Note: the PDK is modified. The flow below ran on ASAP7 with modified .lib files, in which the cells' delays, pin capacitances and power were randomly rescaled. The results are therefore not those of the original ASAP7. The other PDK files (.lef, .gds, wire RC) are unchanged.

$ cat src/rtl/rv_32_shift_issue_ctrl.sv
// Decodes RV32I shift instructions, issues one-cycle shifter operations and
// captures the registered result before the shifter floats its output.
module rv_32_shift_issue_ctrl #(
    parameter int ZERO_SHIFT_BYPASS = 1,
    parameter int CNT_W             = 16
) (
    input  logic             clk,
    input  logic             rst_n,
    input  logic             instr_valid,
    output logic             instr_ready,
    input  logic [31:0]      instr,
    input  logic [31:0]      rs1_data,
    input  logic [31:0]      rs2_data,
    output logic             sh_enable,
    output logic             sh_logical,
    output logic             sh_direction,
    output logic [4:0]       sh_amount,
    output logic [31:0]      sh_data,
    input  logic [31:0]      sh_result,
    output logic             wb_valid,
    input  logic             wb_ready,
    output logic [4:0]       wb_rd,
    output logic [31:0]      wb_data,
    output logic             illegal_instr,
    output logic [CNT_W-1:0] shift_count
);

    typedef enum logic [1:0] {IDLE, ISSUE, CAPTURE, WB} state_t;

    state_t           state_q, state_d;
    logic             instr_ready_q, instr_ready_d;
    logic             sh_enable_q, sh_enable_d;
    logic             sh_logical_q, sh_logical_d;
    logic             sh_direction_q, sh_direction_d;
    logic [4:0]       sh_amount_q, sh_amount_d;
    logic [31:0]      sh_data_q, sh_data_d;
    logic             wb_valid_q, wb_valid_d;
    logic [4:0]       wb_rd_q, wb_rd_d;
    logic [31:0]      wb_data_q, wb_data_d;
    logic             illegal_q, illegal_d;
    logic [CNT_W-1:0] shift_count_q, shift_count_d;

    logic [6:0] opcode, funct7;
    logic [2:0] funct3;
    logic       is_rtype, is_itype, is_sll, is_srl, is_sra, legal;
    logic [4:0] amount;
    logic       accept;
    logic       unused_fields;

    assign opcode   = instr[6:0];
    assign funct3   = instr[14:12];
    assign funct7   = instr[31:25];
    assign is_rtype = (opcode == 7'b0110011);
    assign is_itype = (opcode == 7'b0010011);
    assign is_sll   = (funct3 == 3'b001) && (funct7 == 7'b0000000);
    assign is_srl   = (funct3 == 3'b101) && (funct7 == 7'b0000000);
    assign is_sra   = (funct3 == 3'b101) && (funct7 == 7'b0100000);
    // funct7 check also rejects immediate shifts with instr[25] set
    assign legal    = (is_rtype || is_itype) && (is_sll || is_srl || is_sra);
    assign amount   = is_rtype ? rs2_data[4:0] : instr[24:20];
    assign accept   = instr_valid && instr_ready_q && (state_q == IDLE);
    assign unused_fields = ^{rs2_data[31:5], instr[19:15]};

    always_comb begin
        state_d        = state_q;
        sh_logical_d   = sh_logical_q;
        sh_direction_d = sh_direction_q;
        sh_amount_d    = sh_amount_q;
        sh_data_d      = sh_data_q;
        wb_valid_d     = wb_valid_q;
        wb_rd_d        = wb_rd_q;
        wb_data_d      = wb_data_q;
        shift_count_d  = shift_count_q;
        illegal_d      = 1'b0;
        case (state_q)
            IDLE: begin
                if (accept) begin
                    if (!legal) begin
                        illegal_d = 1'b1;
                    end else begin
                        wb_rd_d = instr[11:7];
                        if ((amount == 5'd0) && (ZERO_SHIFT_BYPASS != 0)) begin
                            wb_data_d  = rs1_data;
                            wb_valid_d = 1'b1;
                            state_d    = WB;
                        end else begin
                            sh_data_d      = rs1_data;
                            sh_amount_d    = amount;
                            sh_direction_d = !is_sll;
                            sh_logical_d   = !is_sra;
                            state_d        = ISSUE;
                        end
                    end
                end
            end
            ISSUE: state_d = CAPTURE;
            // Sample here: the shifter drives Z after the following edge
            CAPTURE: begin
                wb_data_d  = sh_result;
                wb_valid_d = 1'b1;
                state_d    = WB;
            end
            WB: begin
                if (wb_ready) begin
                    wb_valid_d = 1'b0;
                    state_d    = IDLE;
                    if (shift_count_q != {CNT_W{1'b1}})
                        shift_count_d = shift_count_q + CNT_W'(1);
                end
            end
            default: state_d = IDLE;
        endcase
        sh_enable_d   = (state_d == ISSUE);
        instr_ready_d = (state_d == IDLE) && !illegal_d;
    end

    always_ff @(posedge clk or negedge rst_n) begin
        if (!rst_n) begin
            state_q        <= IDLE;
            instr_ready_q  <= 1'b0;
            sh_enable_q    <= 1'b0;
            sh_logical_q   <= 1'b0;
            sh_direction_q <= 1'b0;
            sh_amount_q    <= 5'd0;
            sh_data_q      <= 32'd0;
            wb_valid_q     <= 1'b0;
            wb_rd_q        <= 5'd0;
            wb_data_q      <= 32'd0;
            illegal_q      <= 1'b0;
            shift_count_q  <= '0;
        end else begin
            state_q        <= state_d;
            instr_ready_q  <= instr_ready_d;
            sh_enable_q    <= sh_enable_d;
            sh_logical_q   <= sh_logical_d;
            sh_direction_q <= sh_direction_d;
            sh_amount_q    <= sh_amount_d;
            sh_data_q      <= sh_data_d;
            wb_valid_q     <= wb_valid_d;
            wb_rd_q        <= wb_rd_d;
            wb_data_q      <= wb_data_d;
            illegal_q      <= illegal_d;
            shift_count_q  <= shift_count_d;
        end
    end

    assign instr_ready   = instr_ready_q;
    assign sh_enable     = sh_enable_q;
    assign sh_logical    = sh_logical_q;
    assign sh_direction  = sh_direction_q;
    assign sh_amount     = sh_amount_q;
    assign sh_data       = sh_data_q;
    assign wb_valid      = wb_valid_q;
    assign wb_rd         = wb_rd_q;
    assign wb_data       = wb_data_q;
    assign illegal_instr = illegal_q;
    assign shift_count   = shift_count_q;

endmodule

$ cat config.mk
export PLATFORM = asap7
export DESIGN_NAME = rv_32_shift_issue_ctrl
export DESIGN_NICKNAME = d
export VERILOG_FILES = /design/src/rtl/rv_32_shift_issue_ctrl.sv
export SDC_FILE = /design/constraint.sdc
export NUM_CORES = 1
export LEC_CHECK = 0
export BC_NLDM_LIB_FILES = /design/modified/asap7sc7p5t_AO_RVT_FF_nldm_211120.lib /design/modified/asap7sc7p5t_INVBUF_RVT_FF_nldm_220122.lib /design/modified/asap7sc7p5t_OA_RVT_FF_nldm_211120.lib /design/modified/asap7sc7p5t_SIMPLE_RVT_FF_nldm_211120.lib /design/modified/asap7sc7p5t_SEQ_RVT_FF_nldm_220123.lib
export BUFFER_PORTS_ARGS = -buffer_cell BUFx2_ASAP7_75t_R
export CAP_MARGIN = 20
export CORE_ASPECT_RATIO = 1.75
export CORE_MARGIN = 1
export CORE_UTILIZATION = 51
export CORNER = BC
export CTS_CLUSTER_SIZE = 8
export DETAILED_ROUTE_END_ITERATION = 10
export GPL_ROUTABILITY_DRIVEN = 0
export GPL_TIMING_DRIVEN = 0
export HOLD_SLACK_MARGIN = 5.0
export MAX_ROUTING_LAYER = M5
export PLACE_DENSITY = 0.9
export REMOVE_ABC_BUFFERS = 1
export SYNTH_ARGS = -nofsm -noshare
export SYNTH_HDL_FRONTEND = slang
export SYNTH_SLANG_ARGS = --single-unit
$ cat constraint.sdc
# times in ps, capacitances in fF
create_clock -name clk -period 240 [get_ports clk]
set_clock_uncertainty 5 [all_clocks]
set_input_delay 24 -clock clk [delete_from_list [all_inputs] [get_ports clk]]
set_output_delay 24 -clock clk [all_outputs]
set_load 5 [all_outputs]
$ cat asap7_excerpts/config.mk
# Excerpt of asap7/config.mk
# The design's config.mk overrides what is set with ?=.
export DONT_USE_CELLS          = *x1p*_ASAP7* *xp*_ASAP7*
export DONT_USE_CELLS          += SDF* ICG*
export IO_PLACER_H             ?= M4
export IO_PLACER_V             ?= M5
export MIN_ROUTING_LAYER       ?= M2
export MIN_CLK_ROUTING_LAYER   ?= M4
export MAX_ROUTING_LAYER       ?= M7
$ cat asap7_excerpts/tech.lef
# Excerpt of asap7/lef/asap7_tech_1x_201209.lef
LAYER M2
  TYPE ROUTING ;
  DIRECTION HORIZONTAL ;
  WIDTH 0.018 ;
  PITCH 0.045 0.036 ;
END M2
LAYER M3
  TYPE ROUTING ;
  DIRECTION VERTICAL ;
  PITCH 0.036 ;
  WIDTH 0.018 ;
END M3
LAYER M4
  TYPE ROUTING ;
  DIRECTION HORIZONTAL ;
  PITCH 0.048 ;
  WIDTH 0.024 ;
END M4
LAYER M5
  TYPE ROUTING ;
  DIRECTION VERTICAL ;
  PITCH 0.048 ;
  WIDTH 0.024 ;
END M5
LAYER M6
  TYPE ROUTING ;
  DIRECTION HORIZONTAL ;
  PITCH 0.064 ;
  WIDTH 0.032 ;
END M6
LAYER M7
  TYPE ROUTING ;
  DIRECTION VERTICAL ;
  PITCH 0.064 ;
  WIDTH 0.032 ;
  TYPE ROUTING ;
  DIRECTION VERTICAL ;
END M7
# Excerpt of asap7/lef/asap7sc7p5t_28_R_1x_220121a.lef
SITE asap7sc7p5t
  CLASS CORE ;
  SIZE 0.054 BY 0.270 ;
END asap7sc7p5t
$ cat asap7_excerpts/setRC.tcl
# Excerpt of asap7/setRC.tcl
# kohm/um and fF/um, for estimates until the routed wires are extracted.
set_layer_rc -layer M2 -resistance 4.62311E-02 -capacitance 1.84542E-01
set_layer_rc -layer M3 -resistance 3.63251E-02 -capacitance 1.53955E-01
set_layer_rc -layer M4 -resistance 2.03083E-02 -capacitance 1.89434E-01
set_layer_rc -layer M5 -resistance 1.93005E-02 -capacitance 1.71593E-01
set_layer_rc -layer M6 -resistance 1.18619E-02 -capacitance 1.76146E-01
set_layer_rc -layer M7 -resistance 1.25311E-02 -capacitance 1.47030E-01
set_wire_rc -signal -resistance 3.23151E-02 -capacitance 1.73323E-01
set_wire_rc -clock -resistance 5.13971E-02 -capacitance 1.44549E-01
$ cat asap7_excerpts/modified/cells.lib
/* modified .lib (not the original values) */
/* Excerpt of the modified library that the flow read. It holds, for a selection of cell families,
   the type with the most total area after synthesis of run 1. Some cells of the worst setup path
   after synthesis of run 1 are included. Delay tables are given for some arcs of that path, cut to
   the rows and columns near its slews and loads. Further tables are examples, with their first few
   index points only. Units and nominal conditions, the same in each file, are given once. Other
   cells, attributes and tables are omitted. */
/* /design/modified/asap7sc7p5t_AO_RVT_FF_nldm_211120.lib (modified) */
library (asap7sc7p5t_AO_RVT_FF_nldm_211120) {
  delay_model : table_lookup;
  capacitive_load_unit (1,ff);
  leakage_power_unit : "1pW";
  time_unit : "1ps";
  voltage_unit : "1V";
  nom_voltage : 0.77;
  lu_table_template (delay_template_7x7_x1) {
    variable_1 : input_net_transition;
    variable_2 : total_output_net_capacitance;
  }
  cell (AO21x2_ASAP7_75t_R) {
    area : 0.10206;
    leakage_power () {
      value : 128.537;
    }
    pin (Y) {
      direction : output;
      function : "(A1 * A2) + (B)";
      timing () {
        related_pin : "A1";
        timing_sense : positive_unate;
        timing_type : combinational;
        cell_rise (delay_template_7x7_x1) {
          index_1 ("5, 10, 20");
          index_2 ("1.44, 2.88");
          values ( \
            "14.3816, 16.8114", \
            "15.271, 17.7004", \
            "16.9454, 19.3701" \
          );
        }
      }
    }
    pin (A1) {
      direction : input;
      capacitance : 0.483315;
    }
    pin (A2) {
      direction : input;
      capacitance : 0.495735;
    }
    pin (B) {
      direction : input;
      capacitance : 0.495933;
    }
  }
}
/* /design/modified/asap7sc7p5t_INVBUF_RVT_FF_nldm_220122.lib (modified) */
library (asap7sc7p5t_INVBUF_RVT_FF_nldm_211120) {
  lu_table_template (delay_template_7x7_x1) {
    variable_1 : input_net_transition;
    variable_2 : total_output_net_capacitance;
  }
  power_lut_template (power_template_7x7_x1) {
    variable_1 : input_transition_time;
    variable_2 : total_output_net_capacitance;
  }
  cell (BUFx2_ASAP7_75t_R) {
    area : 0.0729;
    leakage_power () {
      value : 78.2807;
    }
    pin (Y) {
      direction : output;
      function : "A";
      internal_power () {
        related_pin : "A";
        rise_power (power_template_7x7_x1) {
          index_1 ("5, 10");
          index_2 ("1.44, 2.88");
          values ( \
            "0.250091, 0.261504", \
            "0.242605, 0.252543" \
          );
        }
      }
    }
    pin (A) {
      direction : input;
      capacitance : 0.571272;
    }
  }
  cell (BUFx3_ASAP7_75t_R) {
    area : 0.08748;
    pin (Y) {
      direction : output;
      function : "A";
      timing () {
        related_pin : "A";
        timing_sense : positive_unate;
        timing_type : combinational;
        cell_fall (delay_template_7x7_x1) {
          index_1 ("5, 10");
          index_2 ("2.88, 5.76");
          values ( \
            "11.4421, 13.6967", \
            "12.7827, 15.0316" \
          );
        }
      }
    }
    pin (A) {
      direction : input;
      capacitance : 0.686578;
    }
  }
  cell (INVx1_ASAP7_75t_R) {
    area : 0.04374;
    leakage_power () {
      value : 25.1145;
    }
    pin (Y) {
      direction : output;
      function : "!A";
    }
    pin (A) {
      direction : input;
      capacitance : 0.574321;
    }
  }
  cell (INVx2_ASAP7_75t_R) {
    area : 0.05832;
    pin (Y) {
      direction : output;
      function : "!A";
      timing () {
        related_pin : "A";
        timing_sense : negative_unate;
        timing_type : combinational;
        cell_rise (delay_template_7x7_x1) {
          index_1 ("5, 10, 20");
          index_2 ("1.44, 2.88, 5.76");
          values ( \
            "4.05966, 5.67315, 8.88399", \
            "5.21028, 7.07929, 10.2342", \
            "6.85493, 9.34821, 13.1463" \
          );
        }
      }
    }
    pin (A) {
      direction : input;
      capacitance : 1.10918;
    }
  }
}
/* /design/modified/asap7sc7p5t_OA_RVT_FF_nldm_211120.lib (modified) */
library (asap7sc7p5t_OA_RVT_FF_nldm_211120) {
  lu_table_template (delay_template_7x7_x1) {
    variable_1 : input_net_transition;
    variable_2 : total_output_net_capacitance;
  }
  power_lut_template (power_template_7x7_x1) {
    variable_1 : input_transition_time;
    variable_2 : total_output_net_capacitance;
  }
  cell (OA21x2_ASAP7_75t_R) {
    area : 0.10206;
    pin (Y) {
      direction : output;
      function : "(A1 * B) + (A2 * B)";
      timing () {
        related_pin : "A2";
        timing_sense : positive_unate;
        timing_type : combinational;
        cell_rise (delay_template_7x7_x1) {
          index_1 ("10, 20");
          index_2 ("1.44, 2.88");
          values ( \
            "12.4444, 14.3487", \
            "14.4891, 16.3884" \
          );
        }
      }
    }
    pin (A1) {
      direction : input;
      capacitance : 0.494686;
    }
    pin (A2) {
      direction : input;
      capacitance : 0.518792;
    }
    pin (B) {
      direction : input;
      capacitance : 0.509057;
    }
  }
  cell (OA222x2_ASAP7_75t_R) {
    area : 0.17496;
    leakage_power () {
      value : 116.805;
    }
    pin (Y) {
      direction : output;
      function : "(A1 * B1 * C1) + (A1 * B1 * C2) + (A1 * B2 * C1) + (A1 * B2 * C2) + (A2 * B1 * C1) + (A2 * B1 * C2) + (A2 * B2 * C1) + (A2 * B2 * C2)";
      internal_power () {
        related_pin : "C2";
        when : "(!A1 * A2 * !B1 * B2 * !C1)";
        rise_power (power_template_7x7_x1) {
          index_1 ("5, 10, 20");
          index_2 ("1.44, 2.88, 5.76");
          values ( \
            "0.241123, 0.242088, 0.247582", \
            "0.237711, 0.238505, 0.244557", \
            "0.233872, 0.2344, 0.240256" \
          );
        }
      }
    }
    pin (A1) {
      direction : input;
      capacitance : 0.522278;
    }
    pin (A2) {
      direction : input;
      capacitance : 0.487489;
    }
    pin (B1) {
      direction : input;
      capacitance : 0.486502;
    }
    pin (B2) {
      direction : input;
      capacitance : 0.450064;
    }
    pin (C1) {
      direction : input;
      capacitance : 0.48931;
    }
    pin (C2) {
      direction : input;
      capacitance : 0.462599;
    }
  }
}
/* /design/modified/asap7sc7p5t_SIMPLE_RVT_FF_nldm_211120.lib (modified) */
library (asap7sc7p5t_SIMPLE_RVT_FF_nldm_250407) {
  lu_table_template (delay_template_7x7) {
    variable_1 : input_net_transition;
    variable_2 : total_output_net_capacitance;
  }
  cell (AND4x1_ASAP7_75t_R) {
    area : 0.10206;
    cell_leakage_power : 41.3773;
    leakage_power () {
      value : 41.3773;
    }
    pin (Y) {
      direction : output;
      function : "(A * B * C * D)";
      timing () {
        related_pin : "A";
        timing_sense : positive_unate;
        timing_type : combinational;
        cell_rise (delay_template_7x7) {
          index_1 ("5, 10, 20");
          index_2 ("0.72, 1.44");
          values ( \
            "14.2757, 16.4397", \
            "15.1439, 17.3069", \
            "17.0873, 19.2405" \
          );
        }
      }
    }
    pin (A) {
      direction : input;
      capacitance : 0.552376;
    }
    pin (B) {
      direction : input;
      capacitance : 0.515642;
    }
    pin (C) {
      direction : input;
      capacitance : 0.514173;
    }
    pin (D) {
      direction : input;
      capacitance : 0.529247;
    }
  }
  cell (NAND2x1_ASAP7_75t_R) {
    area : 0.08748;
    cell_leakage_power : 105.883;
    leakage_power () {
      value : 105.883;
    }
    pin (Y) {
      direction : output;
      function : "(!A) + (!B)";
      timing () {
        related_pin : "A";
        timing_sense : negative_unate;
        timing_type : combinational;
        cell_rise (delay_template_7x7) {
          index_1 ("5, 10");
          index_2 ("0.72, 1.44, 2.88");
          values ( \
            "4.88561, 6.14704, 8.59906", \
            "5.91821, 7.18717, 9.65588" \
          );
        }
      }
    }
    pin (A) {
      direction : input;
      capacitance : 0.992662;
    }
    pin (B) {
      direction : input;
      capacitance : 0.994106;
    }
  }
  cell (NOR2x1_ASAP7_75t_R) {
    area : 0.08748;
    cell_leakage_power : 35.3221;
    leakage_power () {
      value : 35.3221;
    }
    pin (Y) {
      direction : output;
      function : "(!A * !B)";
      timing () {
        related_pin : "A";
        timing_sense : negative_unate;
        timing_type : combinational;
        cell_rise (delay_template_7x7) {
          index_1 ("5, 10");
          index_2 ("0.72, 1.44, 2.88");
          values ( \
            "4.1873, 5.35312, 7.6333", \
            "4.93943, 6.14246, 8.43404" \
          );
        }
      }
    }
    pin (A) {
      direction : input;
      capacitance : 0.827974;
    }
    pin (B) {
      direction : input;
      capacitance : 0.839184;
    }
  }
  cell (OR5x1_ASAP7_75t_R) {
    area : 0.11664;
    cell_leakage_power : 39.3262;
    leakage_power () {
      value : 39.3262;
    }
    pin (Y) {
      direction : output;
      function : "(A) + (B) + (C) + (D) + (E)";
      timing () {
        related_pin : "E";
        timing_sense : positive_unate;
        timing_type : combinational;
        cell_fall (delay_template_7x7) {
          index_1 ("5, 10, 20");
          index_2 ("1.44, 2.88");
          values ( \
            "29.1341, 33.4614", \
            "29.8293, 34.1658", \
            "31.0531, 35.3836" \
          );
        }
      }
    }
    pin (A) {
      direction : input;
      capacitance : 0.555993;
    }
    pin (B) {
      direction : input;
      capacitance : 0.512028;
    }
    pin (C) {
      direction : input;
      capacitance : 0.510065;
    }
    pin (D) {
      direction : input;
      capacitance : 0.510462;
    }
    pin (E) {
      direction : input;
      capacitance : 0.550416;
    }
  }
  cell (TIEHIx1_ASAP7_75t_R) {
    area : 0.04374;
    cell_leakage_power : 0.916737;
    leakage_power () {
      value : 0.916737;
    }
    pin (H) {
      direction : output;
      function : "1";
    }
  }
  cell (XNOR2x2_ASAP7_75t_R) {
    area : 0.16038;
    cell_leakage_power : 192.956;
    leakage_power () {
      value : 192.956;
    }
    pin (Y) {
      direction : output;
      function : "(A * B) + (!A * !B)";
      timing () {
        related_pin : "A";
        timing_sense : non_unate;
        timing_type : combinational;
        cell_rise (delay_template_7x7) {
          index_1 ("5, 10, 20");
          index_2 ("1.44, 2.88");
          values ( \
            "16.5882, 18.4022", \
            "17.5126, 19.3308", \
            "19.1303, 20.9462" \
          );
        }
      }
    }
    pin (A) {
      direction : input;
      capacitance : 1.03895;
    }
    pin (B) {
      direction : input;
      capacitance : 0.973766;
    }
  }
}
/* /design/modified/asap7sc7p5t_SEQ_RVT_FF_nldm_220123.lib (modified) */
library (asap7sc7p5t_SEQ_RVT_FF_nldm_220123) {
  lu_table_template (delay_template_7x7) {
    variable_1 : input_net_transition;
    variable_2 : total_output_net_capacitance;
  }
  power_lut_template (passive_power_template_7x1) {
    variable_1 : input_transition_time;
  }
  cell (DFFASRHQNx1_ASAP7_75t_R) {
    area : 0.37908;
    leakage_power () {
      value : 202.111;
    }
    pin (QN) {
      direction : output;
      function : "IQN";
      timing () {
        related_pin : "CLK";
        timing_sense : non_unate;
        timing_type : rising_edge;
        cell_rise (delay_template_7x7) {
          index_1 ("5, 10, 20");
          index_2 ("0.72, 1.44, 2.88");
          values ( \
            "30.294, 33.1902, 37.9704", \
            "31.5364, 34.4408, 39.2234", \
            "33.7568, 36.6615, 41.4437" \
          );
        }
      }
    }
    pin (CLK) {
      direction : input;
      capacitance : 0.382396;
      internal_power () {
        when : "(!D * !RESETN * !SETN * !QN)";
        rise_power (passive_power_template_7x1) {
          index_1 ("5, 10, 20");
          values ( \
            "0.35457, 0.34944, 0.34447" \
          );
        }
      }
    }
    pin (D) {
      direction : input;
      capacitance : 0.473806;
    }
    pin (RESETN) {
      direction : input;
      capacitance : 0.610211;
    }
    pin (SETN) {
      direction : input;
      capacitance : 0.88499;
    }
    ff (IQN,IQNN) {
      clear : "!SETN";
      clocked_on : "CLK";
      next_state : "!D";
      preset : "!RESETN";
    }
  }
}
The following results are with the modified .lib, not the original.
# --- Cells and area after synthesis of run 1, for the excerpt's cell types ---
synth_cell_usage:
  columns: ["cell_type", "count", "area_um2"]
  rows:
  - ["DFFASRHQNx1", 98, 37.150]
  - ["BUFx2", 83, 6.051]
  - ["OA222x2", 32, 5.599]
  - ["OR5x1", 42, 4.899]
  - ["INVx1", 107, 4.680]
  - ["NAND2x1", 41, 3.587]
  - ["AND4x1", 33, 3.368]
  - ["AO21x2", 28, 2.858]
  - ["XNOR2x2", 9, 1.443]
  - ["OA21x2", 14, 1.429]
  - ["NOR2x1", 6, 0.525]
  - ["BUFx3", 1, 0.087]
  - ["INVx2", 1, 0.058]
  - ["TIEHIx1", 1, 0.044]
  - ["other types (15)", 143, 14.493]
  - ["all cells", 639, 86.270]

# --- Worst setup path after synthesis of run 1, arc by arc ---
# Ideal clock, no wire load.
synth_path_start:
  kind: "in2reg"
  port_arrival_ps: 24.0
synth_arcs:
  columns: ["cell_type", "pins", "edge_in_out", "input_slew_ps", "fanout", "load_cap_fF", "cell_delay_ps", "t_out_ps"]
  rows:
  - ["OR4x1", "D -> Y", "fall -> fall", 0.0, 1, 0.55, 20.2, 44.2]
  - ["OR5x1", "E -> Y", "fall -> fall", 7.6, 3, 1.78, 30.5, 74.7]
  - ["OR5x1", "C -> Y", "fall -> fall", 14.3, 1, 0.69, 26.3, 101.0]
  - ["BUFx3", "A -> Y", "fall -> fall", 9.4, 9, 5.58, 14.7, 115.7]
  - ["OR3x2", "A -> Y", "fall -> fall", 10.4, 5, 5.55, 26.3, 142.1]
  - ["INVx2", "A -> Y", "fall -> rise", 17.2, 9, 4.62, 10.9, 153.0]
  - ["OA21x2", "A2 -> Y", "rise -> rise", 14.4, 1, 0.47, 12.1, 165.0]
synth_capture:
  arrival_ps: 165.0
  required_ps: 223.1
  slack_ps: 58.1

The following results are with the modified .lib, not the original.
==> results of run 1 <==
cell type report:
class / count / share of cell area
Clock buffer: 9 / 0.00841
Clock inverter: 7 / 0.00520
Inverter: 108 / 0.0435
Multi-Input combinational cell: 345 / 0.347
Sequential cell: 98 / 0.340
Tap cell: 126 / 0.0336
Tie cell: 98 / 0.0392
Timing Repair Buffer: 259 / 0.183
through the flow:
step                setup TNS, ps  hold WS [ps]
global route                    0          5.10
detailed placement          -2634          25.3
global placement            -9260          25.0
finish                          0          7.38
floorplan                   -3666          5.14
CTS                             0          5.07
cell usage in the layout (no fill, tap or decap), types with 10 or more instances in the layout:
master       count
AND2x2          15
AND4x1          32
AO21x1          18
AO21x2          28
BUFx2          249
DFFASRHQNx1     98
INVx1          106
NAND2x1         40
OA211x2         32
OA21x2          14
OA222x2         32
OR3x1           43
OR4x1           10
OR5x1           41
TIEHIx1         98
per-layer routing:
| metal | vias to the layer above | wire [um] | track usage |
|---|---|---|---|
| M2 | 4028 | 689 | 0.235 |
| M5 | 0 | 142 | 0.0507 |
| M6 | 0 | 0 | - |
| M1 | 2721 | - | - |
| M3 | 687 | 1310 | 0.287 |
| M7 | - | 0 | - |
| M4 | 136 | 244 | 0.0279 |
worst max-delay path, delay by kind of cell, from the launching register on:
family | cells | cell delay, ps
AO/OA/AOI/OAI | 2 | 41
buffers and inverters | 2 | 76
flip-flops | 1 | 39
AND/OR/NAND/NOR | 1 | 45
path summary, 6_finish.rpt:
check	start	end	slack, ps	cells after the start
worst max-delay path	state_q[1]$_DFF_PN0_	wb_data[17]$_DFFE_PN0P_	6	5
worst min-delay path	sh_result[0]	wb_data[0]$_DFFE_PN0P_	7	3
worst max register to register	state_q[1]$_DFF_PN0_	wb_data[17]$_DFFE_PN0P_	6	5
worst min register to register	shift_count[15]$_DFFE_PN0P_	shift_count[15]$_DFFE_PN0P_	26	1
max in group asynchronous	rst_n	sh_data[21]$_DFFE_PN0P_	151	4
min in group asynchronous	rst_n	sh_enable$_DFF_PN0_	10	3
kinds of logic (layout without fill, tap and decap cells):
group,Yosys count,after routing,share of synthesized area
DFF,98,98,0.431
and+or+nand+nor,203,203,0.229
buffers and inverters,195,383,0.131
AOI/OAI and AO/OA,133,133,0.192
xor gates and xnor gates,9,9,0.0167
other,1,98,0.000507
registers in the layout, indices dropped and copies added (netlist names):
name,count
illegal_instr,1
sh_logical,1
wb_rd,5
state_q,2
shift_count,16
wb_data,32
sh_direction,1
sh_amount,5
sh_enable,1
instr_ready,1
sh_data,32
wb_valid,1
power groups by stage:
stage | Combinational [mW] | Clock (mW) | Sequential [mW]
CTS | 1.64 | 0.318 | 0.851
floorplan | 1.20 | 0 | 0.896
finish | 1.65 | 0.316 | 0.851
global placement | 1.51 | 0 | 0.927
detailed placement | 1.56 | 0 | 0.898
global route | 1.69 | 0.332 | 0.859
what timing repair did:
action,4_1_cts,5_1_grt
setup buffers,3,2
endpoints found under the hold margin,82,6
gates cloned,0,0
setup endpoints to repair,80,48
pin swaps,0,1
hold buffers,48,6
resized for setup,4,1
==> flow_summary.json, run 1 <==
{
  "synth_flop_cell": "DFFASRHQNx1",
  "synth_area_leader_cell": "DFFASRHQNx1",
  "fin_ws_ps": 6.06,
  "drc_errors": 0,
  "swShare": 0.377,
  "fin_crit_sh": 0.975,
  "synthTopCellsByArea": "DFFASRHQNx1, BUFx2, OA222x2, OR5x1, INVx1",
  "worstPathArrival_ps": 257,
  "vias": 7572,
  "num_antenna_cells": 0,
  "status": "complete, no violations",
  "setup_viol": 0,
  "track_usage": 0.163,
  "syn_avg_cell_area_um2": 0.135,
  "ant_nets": 0,
  "layout-drive-gt1-share": 0.449,
  "crit_slowest_cell": "INVx1",
  "start_util": 0.519,
  "yosys-top-cells-count": "INVx1, DFFASRHQNx1, BUFx2, OR3x1, OR5x1",
  "dp.cells": 975,
  "hold_viol": 0,
  "ir_drop_mv": 13.6,
  "netlist_area_um2": 86.3,
  "dieHeight_um": 19.2,
  "yosys.cell_count.top_type": "INVx1",
  "synth_warnings": 1,
  "vias_per_cell": 7.21,
  "clk_path_buf_depth": 2,
  "comb_power_share": 0.585,
  "crit_fanout": 34,
  "finalCriticalPeriod_ps": 234,
  "core_um2": 166,
  "crit_path_end_kind": "flop",
  "cts_tree": "built",
  "path_clk_slew_ps": 19,
  "drt_iter0_markers": 181,
  "path_class": "flop to flop",
  "chipWidth_um": 11.8,
  "crit_path_start_kind": "flop",
  "num_rows": 63,
  "io_buffers": 195,
  "critical_path.cell_chain": "BUFx12, INVx1, NAND2x2, OA222x2, OA211x2",
  "wl_per_cell_um": 2.27,
  "synthToLayoutAreaGrowth_pct": 26.6,
  "die_area_um2": 227,
  "place_area_um2": 103,
  "worst_slew_margin_rel": 0.417,
  "intPower_mw": 1.75,
  "numCtsBuffers": 9,
  "final_cells": 1050,
  "synth_top_area_share": 0.431,
  "drv_cap": 0,
  "io-pin-count": 228,
  "grt_pass1_vias": 7240,
  "fin_nets": 1051,
  "nFillCells": 829,
  "synth-seq-cells": 98,
  "utilization": 0.657,
  "hold_class": "input pin to flop",
  "syn_inst": 639,
  "clock_latency_ps": 41,
  "cts.sink_count": 98,
  "seqPwrFrac": 0.302,
  "worstMarginPinSlew_ps": 187,
  "multi_input_area_um2": 37.9,
  "wl_um": 2390,
  "required_ps": 263,
  "rsz0062_at_grt": "no",
  "firstDrtPassIters": 4,
  "grt_max_degree": 57,
  "async_flop_share": 1.00,
  "root_buffer": "BUFx4",
  "power.net_switching_mw": 1.06,
  "seq_area_um2": 37.1,
  "fmaxAchievable_mhz": 4270,
  "clock_power_share": 0.112,
  "grt_overflow": 0,
  "grt_pass1_wl_um": 3590,
  "dpl.hpwl_um": 1570,
  "leakagePower_nw": 50.4,
  "powerDensity_nw_per_um2": 25800,
  "fin_total_pwr_mw": 2.81,
  "slew_viol_final": 0,
  "synth_seq_area_share": 0.431,
  "cts.htree.levels": 3,
  "cpPeakStageDelay_ps": 57,
  "ys_types": 29,
  "final_area_um2": 109,
  "post-place-ws_ps": -47.5
}
Note: power is estimated with default switching activity, not from simulation.
==> run 2, diff against run 1 <==
--- a/config.mk
+++ b/config.mk
@@ -12,7 +12,6 @@
 export CORE_MARGIN = 1
 export CORE_UTILIZATION = 51
 export CORNER = BC
-export CTS_CLUSTER_SIZE = 8
 export DETAILED_ROUTE_END_ITERATION = 10
 export GPL_ROUTABILITY_DRIVEN = 0
 export GPL_TIMING_DRIVEN = 0
==> constraint.sdc (replaced) <==
# times in ps, capacitances in fF
create_clock -name clk -period 300 [get_ports clk]
set_clock_uncertainty 5 [all_clocks]
set_input_delay 30 -clock clk [delete_from_list [all_inputs] [get_ports clk]]
set_output_delay 30 -clock clk [all_outputs]
set_load 5 [all_outputs]
The following results are with the modified .lib, not the original.
==> run 2 against run 1 <==
  * Final area fell by 1.5%
  * Final cell count fell by 1.9%
  * Power fell by 20%
  * Critical path type unchanged
  * Highest routed layer unchanged
==> flow_summary.json, run 2 (same netlist as run 1, synthesis figures left out) <==
{
  "status": "complete, no violations",
  "crit_slowest_cell": "DFFASRHQNx1",
  "drv_cap": 0,
  "slew_viol_final": 0,
  "worstPathArrival_ps": 304,
  "cpPeakStageDelay_ps": 70,
  "layout-drive-gt1-share": 0.434,
  "wl_um": 2330,
  "comb_power_share": 0.574,
  "whs_ps": 1.87,
  "utilization": 0.647,
  "rrSetupSlack_ps": 20,
  "drc_errors": 0,
  "worst_slew_margin_rel": 0.417,
  "drt_iter0_markers": 214,
  "io-pin-count": 228,
  "crit_fanout": 32,
  "vias_per_cell": 7.31,
  "crit_buf_inv": 2,
  "seqPwrFrac": 0.312,
  "crit_path_end_kind": "flop",
  "rr_startpoint": "state_q[1]$_DFF_PN0_",
  "leakagePower_nw": 49.2,
  "firstDrtPassIters": 4,
  "cts.htree.levels": 3,
  "path_class": "flop to flop",
  "hold_viol": 0,
  "critical_path.cell_chain": "BUFx12, NAND2x1, OR5x1, OR3x2, INVx2, OA21x2",
  "ant_nets": 0,
  "vias": 7531,
  "clk_path_buf_depth": 2,
  "intPower_mw": 1.40,
  "dieHeight_um": 19.2,
  "core_um2": 166,
  "track_usage": 0.160,
  "power.net_switching_mw": 0.843,
  "grt_pass1_vias": 7227,
  "finalCriticalPeriod_ps": 280,
  "grt_pass1_wl_um": 3540,
  "setup_viol": 0,
  "post-place-ws_ps": 12.5,
  "path_clk_slew_ps": 19,
  "clock_latency_ps": 41,
  "fin_crit_sh": 0.934,
  "required_ps": 324,
  "worstRegToRegCells": 6,
  "io_buffers": 195,
  "hold_class": "input pin to asynchronous set/reset pin",
  "root_buffer": "BUFx4",
  "r2r-end": "sh_amount[0]$_DFFE_PN0P_",
  "fin_nets": 1031,
  "layout_common_cells": "BUFx2, INVx1, DFFASRHQNx1, TIEHIx1, OR3x1",
  "crit_path_start_kind": "flop",
  "synthToLayoutAreaGrowth_pct": 24.8,
  "ir_drop_mv": 10.9,
  "die_area_um2": 227,
  "rsz0062_at_grt": "no",
  "numCtsBuffers": 9,
  "start_util": 0.519,
  "powerDensity_nw_per_um2": 20800,
  "swShare": 0.377,
  "mostFrequentLayoutCell": "BUFx2",
  "chipWidth_um": 11.8,
  "fmaxAchievable_mhz": 3570,
  "wl_per_cell_um": 2.27,
  "fin_ws_ps": 19.8,
  "crit_family": "simple AND/OR/NAND/NOR gates",
  "fin_total_pwr_mw": 2.24,
  "num_rows": 63,
  "worstMarginPinSlew_ps": 187,
  "grt_overflow": 0,
  "cts.sink_count": 98,
  "clock_power_share": 0.113,
  "dpl.hpwl_um": 1570,
  "cts_tree": "built",
  "grt_max_degree": 57,
  "num_antenna_cells": 0
}
[run 2: changes by cell type in the layout (fill, tap and decap cells not counted), sizes merged]
cell / before / now
BUF: 268 / 248
[run 2: stage by stage]
stage,area [um2],instances,TNS (ps)
2_1_floorplan,83.9,649,0
3_3_place_gp,102,970,-4317
3_5_place_dp,103,975,0
4_1_cts,107,1028,0
5_1_grt,108,1030,0
6_report,108,1030,0
[run 2: layer usage]
| metal | share of wire | wire [um] | track usage | vias up |
|---|---|---|---|---|
| M7 | 0 | 0 | - | - |
| M6 | 0 | 0 | - | 0 |
| M5 | 0.065 | 152 | 0.0541 | 0 |
| M4 | 0.099 | 231 | 0.0270 | 152 |
| M3 | 0.54 | 1260 | 0.279 | 683 |
| M2 | 0.29 | 688 | 0.231 | 4015 |
| M1 | - | - | - | 2681 |
[run 2: worst max-delay path by stage]
| stage | startpoint | endpoint | slack, ps | depth (start not counted) |
|---|---|---|---|---|
| floorplan | state_q[1]$_DFF_PN0_ | wb_data[10]$_DFFE_PN0P_ | 2 | 4 |
| global placement | state_q[1]$_DFF_PN0_ | wb_data[4]$_DFFE_PN0P_ | -81 | 4 |
| detailed placement | state_q[1]$_DFF_PN0_ | wb_data[17]$_DFFE_PN0P_ | 12 | 5 |
| CTS | state_q[1]$_DFF_PN0_ | wb_data[17]$_DFFE_PN0P_ | 10 | 5 |
| global route | state_q[1]$_DFF_PN0_ | sh_amount[0]$_DFFE_PN0P_ | 11 | 6 |
| finish | state_q[1]$_DFF_PN0_ | sh_amount[0]$_DFFE_PN0P_ | 20 | 6 |
[run 2: power groups by stage]
stage          Sequential (mW)  Combinational, mW  Clock, mW
2_1_floorplan            0.717              0.957          0
3_3_place_gp             0.742               1.21          0
3_5_place_dp             0.719               1.25          0
4_1_cts                  0.708               1.26      0.254
5_1_grt                  0.706               1.32      0.266
6_report                 0.699               1.29      0.254
[run 2: area by class of cell]
cell class / instances / area (um2)
tie: 98 / 4.29
fill: 836 / 58.6
clock buffer: 9 / 0.919
sequential: 98 / 37.1
clock inverter: 7 / 0.569
inverter: 108 / 4.74
tap: 126 / 3.67
multi-input combinational: 345 / 37.8
timing repair buffer: 239 / 18.5
[run 2: what timing repair did]
action / in CTS / in global routing
endpoints found under the setup margin: 0 / 29
endpoints found under the hold margin: 48 / 1
resized for setup: 0 / 1
setup buffers: 0 / 1
hold buffers: 37 / 1
[run 2: worst reg2reg max path, stage delays in order (launching register included)]
cell	delay, ps
DFFASRHQNx1	70
BUFx12	32
NAND2x1	7
OR5x1	54
OR3x2	59
INVx2	24
OA21x2	18
==> run 3, diff against run 2 <==
--- a/config.mk
+++ b/config.mk
@@ -5,6 +5,7 @@
 export SDC_FILE = /design/constraint.sdc
 export NUM_CORES = 1
 export LEC_CHECK = 0
+export ABC_AREA = 1
 export BC_NLDM_LIB_FILES = /design/modified/asap7sc7p5t_AO_RVT_FF_nldm_211120.lib /design/modified/asap7sc7p5t_INVBUF_RVT_FF_nldm_220122.lib /design/modified/asap7sc7p5t_OA_RVT_FF_nldm_211120.lib /design/modified/asap7sc7p5t_SIMPLE_RVT_FF_nldm_211120.lib /design/modified/asap7sc7p5t_SEQ_RVT_FF_nldm_220123.lib
 export BUFFER_PORTS_ARGS = -buffer_cell BUFx2_ASAP7_75t_R
 export CAP_MARGIN = 20
The following results are with the modified .lib, not the original.
==> run 3 against run 2 <==
  * Final cell count up 10%
  * Worst setup slack improved by 7.1 ps
  * Synthesized cell count decreased by 2.0%
  * Power decreased by 4.5%
  * Via count is 14% lower
  * First-iteration DRC count decreased by 66%
  * Non-clock buffer count up 62
  * Largest cell class unchanged
  * Highest routed layer unchanged
==> flow_summary.json, run 3 <==
{
  "crit_path_end_kind": "flop",
  "synthTopCellsByArea": "DFFASRHQNx1, NOR2x1, NAND2x1, OAI21x1, NOR2x2",
  "synth_warnings": 1,
  "final_cells": 1137,
  "leakagePower_nw": 60.6,
  "worstPathArrival_ps": 296,
  "multi_input_area_um2": 39.6,
  "final_area_um2": 114,
  "drt_iter0_markers": 73,
  "ant_nets": 0,
  "layout_common_cells": "BUFx2, NOR2x1, INVx1",
  "dpl.hpwl_um": 1370,
  "vias": 6503,
  "grt_overflow": 0,
  "vias_per_cell": 5.72,
  "dp.cells": 1017,
  "cts.repair.resized": 0,
  "clk_path_buf_depth": 2,
  "syn_inst": 626,
  "crit_buf_inv": 2,
  "rrSetupSlack_ps": 27,
  "synth_top_area_share": 0.442,
  "num_rows": 62,
  "worst-path-stages": 8,
  "place_area_um2": 105,
  "critical_path.cell_chain": "INVx3, NOR2x1, AND3x1, NAND2x2, NOR2x2, BUFx16f, NAND2x1, OAI21x1",
  "path_clk_slew_ps": 17,
  "yosys-top-cells-count": "NOR2x1, INVx1, DFFASRHQNx1, NAND2x1, OAI21x1",
  "firstDrtPassIters": 4,
  "syn_avg_cell_area_um2": 0.134,
  "r2r-end": "sh_data[10]$_DFFE_PN0P_",
  "crit_start": "state_q[1]$_DFF_PN0_",
  "hold_viol": 0,
  "chipWidth_um": 11.7,
  "ir_drop_mv": 9.51,
  "io_buffers": 195,
  "required_ps": 323,
  "crit_family": "flip-flops",
  "drc_errors": 0,
  "synth-seq-cells": 98,
  "worstMarginPinSlew_ps": 153,
  "die_area_um2": 222,
  "synth_seq_area_share": 0.442,
  "rr_startpoint": "state_q[1]$_DFF_PN0_",
  "dieHeight_um": 19.0,
  "clock_latency_ps": 40,
  "crit_end": "sh_data[10]$_DFFE_PN0P_",
  "wl_um": 1940,
  "cpPeakStageDelay_ps": 97,
  "drv_cap": 0,
  "finalCriticalPeriod_ps": 273,
  "io-pin-count": 228,
  "fin_total_pwr_mw": 2.14,
  "cts.sink_count": 98,
  "core_um2": 162,
  "track_usage": 0.142,
  "synthToLayoutAreaGrowth_pct": 35.3,
  "worst_slew_margin_rel": 0.522,
  "cts_tree": "built",
  "crit_path_start_kind": "flop",
  "nFillCells": 765,
  "start_util": 0.520,
  "tns_ps": 0,
  "crit_fanout": 37,
  "fmaxAchievable_mhz": 3660,
  "layout-drive-gt1-share": 0.399,
  "whs_ps": 4.65,
  "synth_area_leader_cell": "DFFASRHQNx1",
  "root_buffer": "BUFx4",
  "ys_types": 27,
  "num_antenna_cells": 0,
  "worstRegToRegCells": 8,
  "grt_pass1_wl_um": 3110,
  "async_flop_share": 1.00,
  "mostFrequentLayoutCell": "BUFx2",
  "grt_pass1_vias": 6541,
  "netlist_area_um2": 84.1,
  "setup_viol": 0,
  "fin_nets": 1140,
  "utilization": 0.703,
  "synth_flop_cell": "DFFASRHQNx1",
  "wl_per_cell_um": 1.71,
  "status": "complete, no violations",
  "fin_ws_ps": 26.9,
  "fin_crit_sh": 0.910,
  "path_class": "flop to flop",
  "post-place-ws_ps": 18.5,
  "yosys.cell_count.top_type": "NOR2x1",
  "rsz0062_at_grt": "no",
  "hold_class": "input pin to asynchronous set/reset pin",
  "grt_max_degree": 53,
  "powerDensity_nw_per_um2": 18800,
  "numCtsBuffers": 9,
  "slew_viol_final": 0,
  "crit_slowest_cell": "DFFASRHQNx1",
  "cts.htree.levels": 3,
  "seq_area_um2": 37.1
}
[run 3: cell types whose count changed in the layout (fill, tap and decap cells not counted), sizes merged, moves of 14 or more]
cell | before | now
OR5 | 42 | 0
BUF | 248 | 312
NAND2 | 41 | 83
OA222 | 32 | 0
OAI21 | 4 | 53
AND4 | 33 | 1
OA211 | 32 | 1
AND2 | 15 | 1
NOR2 | 6 | 145
OR3 | 44 | 0
OA21 | 14 | 35
[run 3: area by class of cell]
cell class / count / area share
clock buffers: 11 / 0.0101
clock inverters: 5 / 0.00282
inverters: 112 / 0.0437
multi-input cells: 388 / 0.348
flip-flops and latches: 98 / 0.326
well taps: 124 / 0.0318
tie cells: 98 / 0.0377
repair buffers: 301 / 0.199
[run 3: logic make-up (layout without fill, tap and decap cells)]
logic type	Yosys count	after routing	share of synthesized area
AOI/OAI and AO/OA	130	130	0.161
xor gates and xnor gates	7	7	0.0133
buffers and inverters	139	429	0.0868
DFF	98	98	0.442
other	1	98	0.000520
and+or+nand+nor	251	251	0.297
[run 3: repair_timing]
| action | 4_1_cts | 5_1_grt |
|---|---|---|
| hold buffers | 100 | 3 |
| setup buffers | 0 | 0 |
| endpoints found under the hold margin | 63 | 3 |
[run 3: per-layer routing]
metal | wire length [um] | vias up | global-route usage
M1 | - | 2561 | -
M2 | 562 | 3403 | 0.194
M3 | 1090 | 400 | 0.258
M4 | 166 | 139 | 0.0288
M5 | 123 | 0 | 0.0427
M6 | 0 | 0 | -
M7 | 0 | - | -
[run 3: where the power goes]
part           switching (mW)  internal [mW]  leakage (nW)
sequential             0.0618          0.618          12.5
combinational           0.651          0.558          47.1
clock                   0.139          0.111         0.943
[run 3: worst min-delay path by stage]
| stage | start | to | cells after the start |
|---|---|---|---|
| 6_report | rst_n | shift_count[11]$_DFFE_PN0P_ | 1 |
| 5_1_grt | sh_result[5] | wb_data[5]$_DFFE_PN0P_ | 4 |
| 4_1_cts | sh_result[23] | wb_data[23]$_DFFE_PN0P_ | 4 |
| 3_5_place_dp | sh_data[21]$_DFFE_PN0P_ | sh_data[21]$_DFFE_PN0P_ | 1 |
| 3_3_place_gp | sh_amount[4]$_DFFE_PN0P_ | sh_amount[4]$_DFFE_PN0P_ | 1 |
| 2_1_floorplan | rst_n | illegal_instr$_DFF_PN0_ | 0 |
[run 3: worst register-to-register path: stages (launching register included)]
cell         delay (ps)
DFFASRHQNx1          97
INVx3                16
NOR2x1                9
AND3x1               29
NAND2x2              13
NOR2x2               28
BUFx16f              28
NAND2x1              30
OAI21x1               5
